$ cat src/rtl/slc3_panel_input.sv
// slc3_panel_input
//   Board-side conditioning of the SLC-3 front panel. The active-low Run and
//   Continue keys each pass through a 2-flop synchronizer and a debounce FSM
//   that produces a held level and a one-cycle press strobe. Continue also
//   drives a sticky request that stays up until the CPU acknowledges it. The
//   slide switches are only synchronized.
//
// Ports
//   Clk        in   system clock, rising edge
//   Reset      in   synchronous, active-high
//   Run        in   raw Run key, active-low, asynchronous
//   Continue   in   raw Continue key, active-low, asynchronous
//   SW         in   raw slide switches, asynchronous
//   sw_sync    out  SW after the 2-flop synchronizer
//   run_held   out  debounced Run level, 1 = pressed
//   run_pulse  out  one-cycle strobe on a debounced Run press
//   cont_held  out  debounced Continue level, 1 = pressed
//   cont_pulse out  one-cycle strobe on a debounced Continue press
//   cont_req   out  sticky Continue request
//   cont_ack   in   CPU consumed the request; clears cont_req

// slc3_panel_key
//   One key: synchronizer plus debounce FSM. Returns next-state decodes so the
//   parent registers the outputs on the same edge the FSM moves.
//
//   state           | meaning
//   ST_RELEASED     | key stable released
//   ST_PRESS_PEND   | synced level low, counting toward a confirmed press
//   ST_PRESSED      | key stable pressed
//   ST_RELEASE_PEND | synced level high, counting toward a confirmed release
//
// Ports
//   clk_i, rst_i    clock and synchronous active-high reset
//   key_n_i         raw active-low key
//   held_next_o     FSM will be in PRESSED/RELEASE_PEND after this edge
//   press_o         this edge enters PRESSED from RELEASED/PRESS_PEND
module slc3_panel_key #(
   parameter int DEBOUNCE_CYCLES = 1
) (
   input  logic clk_i,
   input  logic rst_i,
   input  logic key_n_i,
   output logic held_next_o,
   output logic press_o
);
   localparam int CW = $clog2(DEBOUNCE_CYCLES + 1);
   localparam logic [CW-1:0] D_CNT = CW'(DEBOUNCE_CYCLES);

   typedef enum logic [1:0] {
      ST_RELEASED,
      ST_PRESS_PEND,
      ST_PRESSED,
      ST_RELEASE_PEND
   } key_state_e;

   key_state_e      state_q, state_d;
   logic [CW-1:0]   cnt_q, cnt_d, cnt_inc;
   logic            s1_q, s2_q;

   assign cnt_inc = cnt_q + 1'b1;

   always_ff @(posedge clk_i) begin
      if (rst_i) begin
         s1_q    <= 1'b1;
         s2_q    <= 1'b1;
         state_q <= ST_RELEASED;
         cnt_q   <= '0;
      end else begin
         s1_q    <= key_n_i;
         s2_q    <= s1_q;
         state_q <= state_d;
         cnt_q   <= cnt_d;
      end
   end

   always_comb begin
      state_d = state_q;
      cnt_d   = cnt_q;
      case (state_q)
         ST_RELEASED: begin
            if (!s2_q) begin
               // A single confirming sample is already enough when D is 1.
               if (DEBOUNCE_CYCLES == 1) begin
                  state_d = ST_PRESSED;
                  cnt_d   = '0;
               end else begin
                  state_d = ST_PRESS_PEND;
                  cnt_d   = CW'(1);
               end
            end
         end
         ST_PRESS_PEND: begin
            if (s2_q) begin
               state_d = ST_RELEASED;
               cnt_d   = '0;
            end else if (cnt_inc == D_CNT) begin
               state_d = ST_PRESSED;
               cnt_d   = '0;
            end else begin
               cnt_d = cnt_inc;
            end
         end
         ST_PRESSED: begin
            if (s2_q) begin
               if (DEBOUNCE_CYCLES == 1) begin
                  state_d = ST_RELEASED;
                  cnt_d   = '0;
               end else begin
                  state_d = ST_RELEASE_PEND;
                  cnt_d   = CW'(1);
               end
            end
         end
         ST_RELEASE_PEND: begin
            if (!s2_q) begin
               state_d = ST_PRESSED;
               cnt_d   = '0;
            end else if (cnt_inc == D_CNT) begin
               state_d = ST_RELEASED;
               cnt_d   = '0;
            end else begin
               cnt_d = cnt_inc;
            end
         end
         default: begin
            state_d = ST_RELEASED;
            cnt_d   = '0;
         end
      endcase
   end

   // Returning to PRESSED from RELEASE_PEND is release bounce, not a new press.
   assign press_o     = (state_d == ST_PRESSED) &&
                        ((state_q == ST_RELEASED) || (state_q == ST_PRESS_PEND));
   assign held_next_o = (state_d == ST_PRESSED) || (state_d == ST_RELEASE_PEND);
endmodule

module slc3_panel_input #(
   parameter int DEBOUNCE_CYCLES = 1,
   parameter int SW_WIDTH        = 10
) (
   input  logic                Clk,
   input  logic                Reset,
   input  logic                Run,
   input  logic                Continue,
   input  logic [SW_WIDTH-1:0] SW,
   output logic [SW_WIDTH-1:0] sw_sync,
   output logic                run_held,
   output logic                run_pulse,
   output logic                cont_held,
   output logic                cont_pulse,
   output logic                cont_req,
   input  logic                cont_ack
);
   logic [SW_WIDTH-1:0] sw_s1_q, sw_s2_q;
   logic run_held_q, run_pulse_q, cont_held_q, cont_pulse_q, cont_req_q;
   logic run_held_d, run_press, cont_held_d, cont_press, cont_req_d;

   slc3_panel_key #(.DEBOUNCE_CYCLES(DEBOUNCE_CYCLES)) u_run_key (
      .clk_i       (Clk),
      .rst_i       (Reset),
      .key_n_i     (Run),
      .held_next_o (run_held_d),
      .press_o     (run_press)
   );

   slc3_panel_key #(.DEBOUNCE_CYCLES(DEBOUNCE_CYCLES)) u_cont_key (
      .clk_i       (Clk),
      .rst_i       (Reset),
      .key_n_i     (Continue),
      .held_next_o (cont_held_d),
      .press_o     (cont_press)
   );

   // A new press wins over a same-edge acknowledge so it is never lost.
   always_comb begin
      cont_req_d = cont_req_q;
      if (cont_press) begin
         cont_req_d = 1'b1;
      end else if (cont_ack) begin
         cont_req_d = 1'b0;
      end
   end

   always_ff @(posedge Clk) begin
      if (Reset) begin
         sw_s1_q      <= '0;
         sw_s2_q      <= '0;
         run_held_q   <= 1'b0;
         run_pulse_q  <= 1'b0;
         cont_held_q  <= 1'b0;
         cont_pulse_q <= 1'b0;
         cont_req_q   <= 1'b0;
      end else begin
         sw_s1_q      <= SW;
         sw_s2_q      <= sw_s1_q;
         run_held_q   <= run_held_d;
         run_pulse_q  <= run_press;
         cont_held_q  <= cont_held_d;
         cont_pulse_q <= cont_press;
         cont_req_q   <= cont_req_d;
      end
   end

   assign sw_sync    = sw_s2_q;
   assign run_held   = run_held_q;
   assign run_pulse  = run_pulse_q;
   assign cont_held  = cont_held_q;
   assign cont_pulse = cont_pulse_q;
   assign cont_req   = cont_req_q;
endmodule

$ cat config.mk
export PLATFORM = ihp-sg13g2
export DESIGN_NAME = slc3_panel_input
export DESIGN_NICKNAME = d
export VERILOG_FILES = /design/src/rtl/slc3_panel_input.sv
export SDC_FILE = /design/constraint.sdc
export NUM_CORES = 1
export LEC_CHECK = 0
export BUFFER_PORTS_ARGS = -buffer_cell sg13g2_buf_2
export CAP_MARGIN = 15
export CELL_PAD_IN_SITES_DETAIL_PLACEMENT = 1
export CELL_PAD_IN_SITES_GLOBAL_PLACEMENT = 1
export CORE_MARGIN = 20
export CORE_UTILIZATION = 45
export DETAILED_ROUTE_END_ITERATION = 10
export GPL_TIMING_DRIVEN = 0
export PLACE_DENSITY = 0.85
export SLEW_MARGIN = 20
export SYNTH_ARGS = -nofsm -noshare
export SYNTH_HDL_FRONTEND = slang
export SYNTH_SLANG_ARGS = --single-unit
$ cat constraint.sdc
create_clock -name Clk -period 0.8 [get_ports Clk]
set_input_delay 0.08 -clock Clk [delete_from_list [all_inputs] [get_ports Clk]]
set_output_delay 0.08 -clock Clk [all_outputs]
set_load 0.01 [all_outputs]
## Word level (Yosys, flattened, before mapping)

Index checks and enable logic that the tools add are counted.

- Add/sub/neg operators: 2
- Equal/unequal tests: 14
- Mux-type cells: 22
- Reduce and logical (&&, ||, !) cells: 13

Operators with widths:

| cell | count |
|---|---|
| 2-bit two-way mux | 12 |
| 2-bit == test, second input constant | 8 |
| 2-bit one-hot mux with 4 select lines | 2 |
| 1-bit two-way mux | 6 |
| 1-bit one-hot mux with 3 select lines | 2 |
| 2-bit by 1-bit == test with 1-bit output, second input constant | 2 |
| 2-bit logical NOT | 2 |
| 1-bit logical OR | 4 |
| 2-bit by 1-bit != test with 1-bit output, second input constant | 2 |
| 2-bit != test, second input constant | 2 |
| 2-bit AND reduction | 2 |
| 2-bit OR reduction | 2 |
| 1-bit adder, second input constant | 2 |
| 1-bit logical AND | 2 |
| 2-bit nonzero test | 1 |

- Register bits: 35
- Input bits: 15
- Output and inout bits: 15
- Logic and storage cells: 66

## Depth between registers and ports, before layout

Gate-level depths: netlist (run 1).

- Depth after elaboration: 7
- Gate-level depth with buffers: 3
- Mapped depth without buffers: 2

## Modules after synthesis

From an unflattened synthesis (run 1), not the netlist that was laid out.

- Cells, all modules: 74
- Area, all modules: 2064.8 um^2

Modules (own cells, without submodules):

| module | instances | cells each | area each (um^2) | sequential area each (um^2) |
|---|---|---|---|---|
| slc3_panel_input | 1 | 56 | 1680.1 | 1224.7 |
| slc3_panel_key | 2 | 9 | 192.3 | 147.0 |

## Least setup slack after synthesis (run 1)

OpenSTA, ideal clock, no wires.

- Path kind: reg-to-reg
- From: register u_cont_key.state_q[1]
- To: register cont_req_q, in the netlist cont_req
- Library setup time: 0.122 ns
- Arrival: 0.349 ns
- Path slack: 0.329 ns
- Cell stages (with the launch flop): 3
- Cell sequence: dfrbpq_1 > or2_1 > a21oi_1

- Word-level cells in the longest chain between the ends: 6
- Elaborated cells between the ends (all ways): 16
- Classes of those cells: eq/ne: 4; mux: 8; reduce/logical: 4

Ends and longest elaborated chain:

| item | line | source |
|---|---|---|
| start: declaration | 56 | `key_state_e state_q, state_d;` |
| start signal: assignment | 71 | `state_q <= state_d;` |
| 2-bit two-way mux (on tied branches) | 118, 96 |  |
| 2-bit two-way mux (on tied branches) | 115, 93 |  |
| 2-bit one-hot mux with 4 select lines | 79 | `case (state_q)` |
| 2-bit == test | 133 | `assign press_o = (state_d == ST_PRESSED) &&` |
| 1-bit logical AND (*) | 133 |  |
| 1-bit two-way mux / 2-bit nonzero test (equally long branches) | - |  |
| end signal: assignment | 201 | `cont_req_q <= cont_req_d;` |
| end: declaration | 156 | `logic run_held_q, run_pulse_q, cont_held_q, cont_pulse_q, cont_req_q;` |

Mark *: on every way between the ends. The rest lies on a longest branch, timed or not.
A chain may end at the register's enable or synchronous reset.

## Worst setup path in the final report (run 1)

- From: input Reset
- To: register sw_s1_q[1]

RTL lines:

| item | line | source |
|---|---|---|
| start: declaration | 143 | `input logic Reset,` |
| end signal: assignment | 187 | `sw_s1_q <= '0;` |
| end signal: assignment | 195 | `sw_s1_q <= SW;` |
| end: declaration | 155 | `logic [SW_WIDTH-1:0] sw_s1_q, sw_s2_q;` |

No word-level cell between the ends.

==> flow_summary.yaml, run 1 <==
drt:
  vias: 589
  vias_per_cell: 4.21
  antenna_left: 0
  metal3_wirelength_um: 1130
  drtIter0Drc: 19
  wl_per_cell_um: 21.4
  drt_wl_total_um: 3000
  wl_metal4_um: 13
  drc: 0
  drtPass1Iterations: 4
  wl_metal2_um: 1860
cells_and_area:
  syn_to_final_growth_pct: 35.4
  drive_above_1_share_pct: 37.1
  post-route-util_pct: 65.3
  antenna_cells: 0
  nNetsFinal: 154
floorplan:
  nWellTaps: 0
  core_mm2: 0.00386
  rows: 16
  design.die.area_mm2: 0.0109
  initial_utilization_pct: 48.2
  pin_count: 30
  fp.dieH_um: 104
  die_w_um: 104
sta:
  drv_slew: 0
  setup_violations: 0
  skew_ns: 0.00874
  finalCritPeriodShare_pct: 83.7
  tightest_slew_ns: 0.256
  finalWorstSetupSlack_ns: 0.130
  rsz0062_at_grt: "no"
  max_freq_ghz: 1.49
  fanout_violations: 0
  finalHoldViolations: 0
  slew_headroom_pct: 89.8
  fin_tns_setup_ns: 0
  fin_crit_ns: 0.670
clock_tree:
  cts-buffers-inserted: 9
  clkLatencyLatePin_ns: 0.22
  cts_htree_levels: 3
  cts_tree: "built"
  cts.sink_count: 29
  cts_buffer_depth: 2
  cts_setup_buffers: 0
  clk_pin_slew_worst_paths_ns: 0.06
  cts_root_buffer: "buf_2"
critical_path:
  reg2reg_from: "u_cont_key.s2_q$_SDFF_PP1_"
  required_ns: 0.89
  cp_max_fo: 8
  reg2reg_slack_ns: 0.29
  timing.rr.end: "cont_req$_SDFFE_PP0P_"
  end_kind: "flip-flop"
  cp-start-kind: "primary input"
  rr_worst_depth: 2
  cp_data_arrival_time_ns: 0.76
  critical_path_class: "in2reg"
  crit_start: "Reset"
synth:
  syn_area_per_cell_um2: 29.1
  yosysMostFrequentCell: "dfrbpq_1"
  synth.cell_area_mm2: 0.00186
  yosysTopAreaCellShare_pct: 76.3
  ys_types: 11
  yosys_register_bits: 29
  synth_ff_type: "dfrbpq_1"
  seq_area_frac_synth_pct: 76.3
  yosys-top-cells-area: "dfrbpq_1 (76%), nor2b_2 (6.8%), buf_16 (4.9%)"
  synth_largest_area_cell: "dfrbpq_1"
  yosysWarnings: 1
  yosys-top-cells-count: "dfrbpq_1 (29), nor2b_1 (10), nor2b_2 (10), or2_1 (5)"
  synthCells: 64
placed_design:
  preCtsSetupSlack_ns: -0.0901
  dpl.hpwl_um: 2380
  io_buffer_count: 28
  place_congestion: 0.522
global_routing:
  antenna_found_initial: 0
  track_usage_pct: 4.10
  grt_max_degree: 9
  grt_first_pass_wirelength_um: 4560
  grt_overflow: 0
  grt_pass1_vias: 669
power_and_ir_drop:
  power_mw: 2.72
  cellPowerDensity_mw_per_mm2: 1080
  irDropWorstVdd_mv: 5.81
  p_leak_nw: 86.4
flow_run:
  cap_violations: 0
worst_hold_path:
  min_path_cells: 2
  min_to: "sw_s1_q[5]$_SDFF_PP0_"
  min_from: "SW[5]"
  hold_class: "in2reg"
run_status:
  status: "completed"
## stage by stage
stage | hold slack (ns) | cells | cell area (um2)
finish | 0.0137 | 140 | 2520
global route | -0.00878 | 140 | 2520
global placement | 0.207 | 120 | 2320
floorplan | 0.170 | 92 | 2060
detailed placement | 0.200 | 123 | 2340
CTS | 0.00676 | 137 | 2470
## flip-flops by register name (all words and copies together), names as in the netlist
| signal | count |
|---|---|
| u_cont_key.state_q | 1 |
| u_run_key.s1_q | 1 |
| sw_sync | 10 |
| run_held | 1 |
| sw_s1_q | 10 |
| u_run_key.s2_q | 1 |
| cont_pulse | 1 |
| u_cont_key.s2_q | 1 |
| u_cont_key.s1_q | 1 |
| cont_req | 1 |
| run_pulse | 1 |
## worst max-delay path, stage by stage
cell and delay, ns:
dlygate4sd3_1 0.36, buf_4 0.08, buf_1 0.14, nor2b_1 0.08
## how the worst max path moves through the flow
stage / end / slack (ns) / depth (start not counted)
2_1_floorplan: cont_req$_SDFFE_PP0P_ / 0.33 / 2
3_3_place_gp: cont_req$_SDFFE_PP0P_ / 0.34 / 2
3_5_place_dp: sw_sync[7]$_SDFF_PP0_ / -0.09 / 5
4_1_cts: sw_s1_q[5]$_SDFF_PP0_ / 0.11 / 4
5_1_grt: sw_s1_q[3]$_SDFF_PP0_ / 0.10 / 4
6_report: sw_s1_q[1]$_SDFF_PP0_ / 0.13 / 4
## placed cells by master (no fill, tap or decap)
cell type / instances
inv_1: 3
dfrbpq_1: 29
nor3_2: 2
tiehi: 29
dlygate4sd3_1: 5
nor2_1: 2
buf_2: 37
buf_4: 1
buf_16: 2
nor2b_1: 10
buf_1: 3
nor2b_2: 10
a21oi_1: 1
or2_1: 5
nand2b_1: 1
## area by class of cell
class | instances | area (um2)
flip-flops and latches | 29 | 1420
fillers | 233 | 1340
repair buffers | 36 | 357
multi-input cells | 31 | 328
tie cells | 29 | 210
plain buffers | 3 | 105
clock buffers | 9 | 81.6
clock inverters | 3 | 16.3
## cells by family (layout without fill, tap and decap cells)
| group | after synthesis | after routing | synth area share (%) |
|---|---|---|---|
| buffers and inverters | 3 | 51 | 5.65 |
| other | 1 | 29 | 0.390 |
| AOI/OAI and AO/OA | 1 | 1 | 0.487 |
| DFF | 29 | 29 | 76.3 |
| and+or+nand+nor | 30 | 30 | 17.2 |
## repair_timing
action	in CTS	in global routing
resized for setup	0	0
hold endpoints to repair	4	3
hold buffers	2	3
## report_power, final
| part | total, mW | internal [mW] | switching (mW) |
|---|---|---|---|
| registers | 2.01 | 2.00 | 0.0109 |
| clock network | 0.554 | 0.231 | 0.322 |
| logic | 0.159 | 0.0983 | 0.0610 |
| total | 2.72 | 2.33 | 0.394 |
## per-layer routing
layer,track usage (%),part of all wire (%)
Metal5,0,0
Metal2,11.5,62
Metal4,0,0.43
Metal3,5.66,38
(Power assumes the default switching activity.)
==> inputs of run 2 (changes only) <==
--- a/config.mk
+++ b/config.mk
@@ -5,15 +5,16 @@
 export SDC_FILE = /design/constraint.sdc
 export NUM_CORES = 1
 export LEC_CHECK = 0
+export ABC_AREA = 1
 export BUFFER_PORTS_ARGS = -buffer_cell sg13g2_buf_2
 export CAP_MARGIN = 15
 export CELL_PAD_IN_SITES_DETAIL_PLACEMENT = 1
 export CELL_PAD_IN_SITES_GLOBAL_PLACEMENT = 1
 export CORE_MARGIN = 20
-export CORE_UTILIZATION = 45
+export CORE_UTILIZATION = 40
 export DETAILED_ROUTE_END_ITERATION = 10
 export GPL_TIMING_DRIVEN = 0
-export PLACE_DENSITY = 0.85
+export PLACE_DENSITY = 0.79
 export SLEW_MARGIN = 20
 export SYNTH_ARGS = -nofsm -noshare
 export SYNTH_HDL_FRONTEND = slang
==> run 2 against run 1 <==
Power about the same; final cell count up 6.4%; global-route usage about the same; largest cell class unchanged; clock power about the same; maximum frequency up 7.7%; register-to-register slack better by 0.05 ns; critical path type unchanged; largest power group unchanged; synthesized cell count up 4.7%; flip-flop and latch count unchanged; clock skew down 0.0036 ns; first-iteration DRC count up 21%; die area up 4.5%.
==> flow_summary.yaml, run 2 <==
sta:
  tightest_slew_ns: 0.166
  rsz0062_at_grt: "no"
  finalHoldViolations: 0
  fanout_violations: 0
  fin_tns_setup_ns: 0
  max_freq_ghz: 1.61
  slew_headroom_pct: 93.4
  skew_ns: 0.00511
  finalCritPeriodShare_pct: 77.8
  setup_violations: 0
  fin_crit_ns: 0.622
  drv_slew: 0
drt:
  drtIter0Drc: 23
  vias: 600
  drt_wl_total_um: 3080
  vias_per_cell: 4.03
  wl_metal2_um: 2030
  wl_per_cell_um: 20.7
  drc: 0
  antenna_left: 0
  drtPass1Iterations: 4
  wl_metal4_um: 27
  metal3_wirelength_um: 1020
run_status:
  status: "completed"
clock_tree:
  cts_buffer_depth: 2
  cts_tree: "built"
  cts-buffers-inserted: 9
  clkLatencyLatePin_ns: 0.23
  cts_root_buffer: "buf_2"
  cts_htree_levels: 3
  clk_pin_slew_worst_paths_ns: 0.05
  cts.sink_count: 29
  cts_setup_buffers: 0
floorplan:
  rows: 16
  design.die.area_mm2: 0.0114
  core_mm2: 0.00401
  fp.dieH_um: 107
  pin_count: 30
  die_w_um: 107
  initial_utilization_pct: 44.3
  nWellTaps: 0
cells_and_area:
  final_common_cell: "buf_2"
  antenna_cells: 0
  drive_above_1_share_pct: 28.9
  syn_to_final_growth_pct: 43.1
  nNetsFinal: 163
  mostFrequentLayoutCells: "buf_2 (37), dfrbpq_1 (29), tiehi (29)"
  post-route-util_pct: 63.5
  fillCellCount: 254
synth:
  synth_ff_type: "dfrbpq_1"
  seq_area_frac_synth_pct: 80.0
  synth_largest_area_cell: "dfrbpq_1"
  yosysMostFrequentCell: "dfrbpq_1"
  yosysTopAreaCellShare_pct: 80.0
  yosysWarnings: 1
  yosys_register_bits: 29
  ys_types: 14
  yosys-top-cells-count: "dfrbpq_1 (29), nor2b_1 (20), nand2b_1 (4), inv_1 (3), buf_4 (2)"
  synth.cell_area_mm2: 0.00178
  syn_area_per_cell_um2: 26.5
  synthCells: 67
  yosys-top-cells-area: "dfrbpq_1 (80%), nor2b_1 (10%), nand2b_1 (2.0%)"
power_and_ir_drop:
  p_comb_share_pct: 5.8
  p_leak_nw: 92.3
  p_seq_share_pct: 73.9
  switching_share_pct: 14.5
  p_int_mw: 2.33
  irDropWorstVdd_mv: 6.22
  power.share.clock_pct: 20.3
  p_switching_mw: 0.393
  cellPowerDensity_mw_per_mm2: 1070
placed_design:
  dpl.hpwl_um: 2310
  place_congestion: 0.473
  io_buffer_count: 28
critical_path:
  critical_path_class: "in2reg"
  cp_slowest_stage_delay_ns: 0.41
  timing.rr.end: "cont_req$_SDFFE_PP0P_"
  reg2reg_from: "u_cont_key.s2_q$_SDFF_PP1_"
  cp-start-kind: "primary input"
  cp-endpoint: "cont_req$_SDFFE_PP0P_"
  path_buf_inv: 2
  cp_slowest_cell: "dlygate4sd3_1"
  cp_data_arrival_time_ns: 0.73
  cp_max_fo: 4
  path_cells: "buf_8 -> dlygate4sd3_1 -> nor2_2 -> nand2_2 -> nand2_1"
  worst-path-stages: 5
  reg2reg_slack_ns: 0.34
  crit_family: "buffers and inverters"
  required_ns: 0.91
  end_kind: "flip-flop"
  rr_worst_depth: 3
  crit_start: "Reset"
global_routing:
  metal3_usage_pct: 5.15
  grt_first_pass_wirelength_um: 4470
  top_usage_layer: "Metal2"
  antenna_found_initial: 0
  metal2_usage_pct: 12.4
  track_usage_pct: 4.14
  grt_max_degree: 9
  grt_overflow: 0
  grt_pass1_vias: 633
  grtUsagemetal4_pct: 0
worst_hold_path:
  hold_class: "in2reg"
flow_run:
  cap_violations: 0
-- run 2: changes by cell type in the layout (fill, tap and decap cells not counted), sizes merged, moves of 2 or more --
cell / delta
nand2b: +3
inv: +4
nand2: +2
or2: -5
dlygate4sd3: +7
-- run 2: layer usage --
layer	share of wire, %	vias to the layer above
Metal5	0	-
Metal4	0.88	0
Metal3	33	9
Metal2	66	233
Metal1	-	358
-- run 2: worst min path at each step --
stage	cells past startpoint	end	startpoint	slack, ns
after global placement	2	run_held$_SDFF_PP0_	Reset	0.21
after CTS	2	sw_s1_q[1]$_SDFF_PP0_	SW[1]	0.0008
after detailed placement	2	run_held$_SDFF_PP0_	Reset	0.21
after global routing	2	u_cont_key.s1_q$_SDFF_PP1_	Continue	0.007
final	2	u_cont_key.s1_q$_SDFF_PP1_	Continue	0.01
after floorplan	1	sw_s1_q[0]$_SDFF_PP0_	SW[0]	0.17
-- run 2: cells by family (layout without fill, tap and decap cells) --
group | count (synthesis) | count (layout) | synth area share [%]
buf+inv | 7 | 61 | 4.29
other cells | 1 | 29 | 0.409
flops | 29 | 29 | 80.0
simple gates | 30 | 30 | 15.3
-- run 2: through the flow --
| step | instance area [um2] | setup slack [ns] | hold slack [ns] | std cells | power, mW |
|---|---|---|---|---|---|
| finish | 2540 | 0.178 | 0.0113 | 149 | 2.72 |
| global route | 2540 | 0.154 | 0.00659 | 149 | 2.81 |
| CTS | 2460 | 0.176 | 0.000804 | 144 | 2.72 |
| detailed placement | 2250 | 0.179 | 0.210 | 125 | 2.15 |
| global placement | 2230 | 0.376 | 0.208 | 123 | 2.14 |
| floorplan | 1980 | 0.378 | 0.170 | 95 | 2.10 |
-- run 2: what timing repair did --
item | 4_1_cts | 5_1_grt
resized for setup | 0 | 0
setup endpoints to repair | 0 | 0
endpoints found under the hold margin | 9 | 5
hold buffers | 7 | 5
-- run 2: power by group through the flow --
stage | clock network, mW | registers [mW] | logic, mW
6_report | 0.553 | 2.01 | 0.158
5_1_grt | 0.631 | 2.01 | 0.174
4_1_cts | 0.573 | 2.01 | 0.142
3_5_place_dp | 0 | 2.03 | 0.120
3_3_place_gp | 0 | 2.03 | 0.113
2_1_floorplan | 0 | 2.04 | 0.0624
-- run 2: final cells by class --
type | instances | area (um2) | area share, %
timing repair buffer | 42 | 464 | 18.3
inverter | 4 | 23.6 | 0.928
sequential | 29 | 1420 | 55.9
multi-input combinational | 30 | 272 | 10.7
clock inverter | 3 | 16.3 | 0.642
clock buffer | 9 | 81.6 | 3.21
tie | 29 | 210 | 8.28
buffer | 3 | 52.6 | 2.07
-- run 2: worst reg2reg max path, stage by stage, from the launching register on --
cell and delay, ns:
dfrbpq_1 0.19, nor2_2 0.06, nand2_2 0.06, nand2_1 0.04
==> inputs of run 3 (changes only) <==
--- a/config.mk
+++ b/config.mk
@@ -5,16 +5,16 @@
 export SDC_FILE = /design/constraint.sdc
 export NUM_CORES = 1
 export LEC_CHECK = 0
-export ABC_AREA = 1
+export ABC_AREA = 0
 export BUFFER_PORTS_ARGS = -buffer_cell sg13g2_buf_2
 export CAP_MARGIN = 15
 export CELL_PAD_IN_SITES_DETAIL_PLACEMENT = 1
 export CELL_PAD_IN_SITES_GLOBAL_PLACEMENT = 1
 export CORE_MARGIN = 20
-export CORE_UTILIZATION = 40
+export CORE_UTILIZATION = 42
 export DETAILED_ROUTE_END_ITERATION = 10
 export GPL_TIMING_DRIVEN = 0
-export PLACE_DENSITY = 0.79
+export PLACE_DENSITY = 0.8
 export SLEW_MARGIN = 20
 export SYNTH_ARGS = -nofsm -noshare
 export SYNTH_HDL_FRONTEND = slang
==> run 3 against run 2 <==
Critical path depth down 1; clock power fell by 2%; cell area rose by 4.3%; flip-flop and latch count unchanged; register-to-register slack worse by 0.05 ns; first-iteration DRC count down 8.7%; clock skew is 0.0028 ns lower.
==> flow_summary.yaml, run 3 (synthesized netlist as in run 1, its figures left out) <==
floorplan:
  rows: 16
  nWellTaps: 0
  design.die.area_mm2: 0.0114
  core_mm2: 0.00401
  fp.dieH_um: 107
  initial_utilization_pct: 46.5
  die_w_um: 107
  pin_count: 30
drt:
  vias: 595
  vias_per_cell: 4.02
  drtIter0Drc: 21
  wl_per_cell_um: 21.1
  drc: 0
  antenna_left: 0
  drt_wl_total_um: 3120
  drtPass1Iterations: 4
clock_tree:
  clk_pin_slew_worst_paths_ns: 0.05
  clkLatencyLatePin_ns: 0.22
  cts_setup_buffers: 0
  cts_tree: "built"
  cts-buffers-inserted: 9
  cts_htree_levels: 3
  cts_root_buffer: "buf_2"
  cts_buffer_depth: 2
  cts.sink_count: 29
worst_hold_path:
  min_from: "Continue"
  min_path_cells: 2
  hold_class: "in2reg"
  min_to: "u_cont_key.s1_q$_SDFF_PP1_"
placed_design:
  io_buffer_count: 28
  dpl.hpwl_um: 2330
  dp.cells: 123
  place_congestion: 0.508
critical_path:
  rr_worst_depth: 2
  timing.rr.end: "cont_req$_SDFFE_PP0P_"
  critical_path_class: "in2reg"
  cp_max_fo: 8
  reg2reg_from: "u_cont_key.s2_q$_SDFF_PP1_"
  reg2reg_slack_ns: 0.29
  cp_data_arrival_time_ns: 0.77
  cp-start-kind: "primary input"
  end_kind: "flip-flop"
  required_ns: 0.89
sta:
  fanout_violations: 0
  slew_headroom_pct: 89.7
  setup_violations: 0
  whs_ns: 0.0214
  skew_ns: 0.00233
  finalCritPeriodShare_pct: 83.9
  drv_slew: 0
  fin_crit_ns: 0.671
  rsz0062_at_grt: "no"
  finalHoldViolations: 0
  tightest_slew_ns: 0.258
  max_freq_ghz: 1.49
cells_and_area:
  multi_input_area_um2: 328
  nNetsFinal: 162
  antenna_cells: 0
  drive_above_1_share_pct: 35.1
  final_cells: 148
  regArea_mm2: 0.00142
  syn_to_final_growth_pct: 42.4
  mostFrequentLayoutCells: "buf_2 (37), dfrbpq_1 (29), tiehi (29)"
  fillCellCount: 235
  final_common_cell: "buf_2"
global_routing:
  grt_pass1_vias: 609
  track_usage_pct: 4.16
  grt_max_degree: 9
  grt_first_pass_wirelength_um: 4490
  grt_overflow: 0
  antenna_found_initial: 0
power_and_ir_drop:
  p_leak_nw: 89.2
  irDropWorstVdd_mv: 8.50
  cellPowerDensity_mw_per_mm2: 1030
run_status:
  status: "completed"
flow_run:
  cap_violations: 0
[run 3: critical path, stage by stage]
cell and delay [ns]:
dlygate4sd3_1 0.36, buf_4 0.09, buf_1 0.14, nor2b_1 0.09
[run 3: area by class of cell]
cell class                 instances  share of cell area [%]
buffer                             3                    3.97
clock buffer                       9                    3.08
clock inverter                     3                   0.616
multi-input combinational         31                    12.4
sequential                        29                    53.6
tie                               29                    7.94
timing repair buffer              44                    18.4
[run 3: repair_timing]
item | in CTS | in global routing
hold buffers | 8 | 5
endpoints found under the setup margin | 0 | 0
resized for setup | 0 | 0
hold endpoints to repair | 9 | 5
[run 3: per-layer routing]
metal / up-vias / wire, um / global-route usage (%)
Metal4: 0 / 0 / 0
Metal1: 358 / - / -
Metal3: 0 / 1130 / 5.41
Metal2: 237 / 1990 / 12.1
Metal5: - / 0 / 0
[run 3: report_power, final]
group          internal, mW  switching [mW]
clock                 0.231           0.310
sequential             2.00          0.0119
combinational         0.119          0.0646
total                  2.35           0.386
[run 3: through the flow]
step	setup WS, ns	instance area, um2	util [%]	TNS, ns	total power [mW]
after floorplan	0.329	2060	-	0	2.12
after global placement	0.339	2320	57.9	0	2.17
after detailed placement	-0.103	2340	58.4	-0.739	2.18
after CTS	0.125	2570	64.1	0	2.74
after global routing	0.106	2650	66.2	0	2.82
final	0.129	2650	66.2	0	2.74
[run 3: how the worst max path moves through the flow]
| stage | startpoint | end | slack (ns) | depth (start not counted) |
|---|---|---|---|---|
| 5_1_grt | Reset | sw_s1_q[1]$_SDFF_PP0_ | 0.11 | 4 |
| 2_1_floorplan | u_cont_key.state_q[1]$_SDFF_PP0_ | cont_req$_SDFFE_PP0P_ | 0.33 | 2 |
| 3_3_place_gp | u_cont_key.s2_q$_SDFF_PP1_ | cont_req$_SDFFE_PP0P_ | 0.34 | 2 |
| 6_report | Reset | sw_s1_q[1]$_SDFF_PP0_ | 0.13 | 4 |
| 4_1_cts | Reset | sw_s1_q[1]$_SDFF_PP0_ | 0.13 | 4 |
| 3_5_place_dp | Reset | sw_sync[5]$_SDFF_PP0_ | -0.10 | 5 |
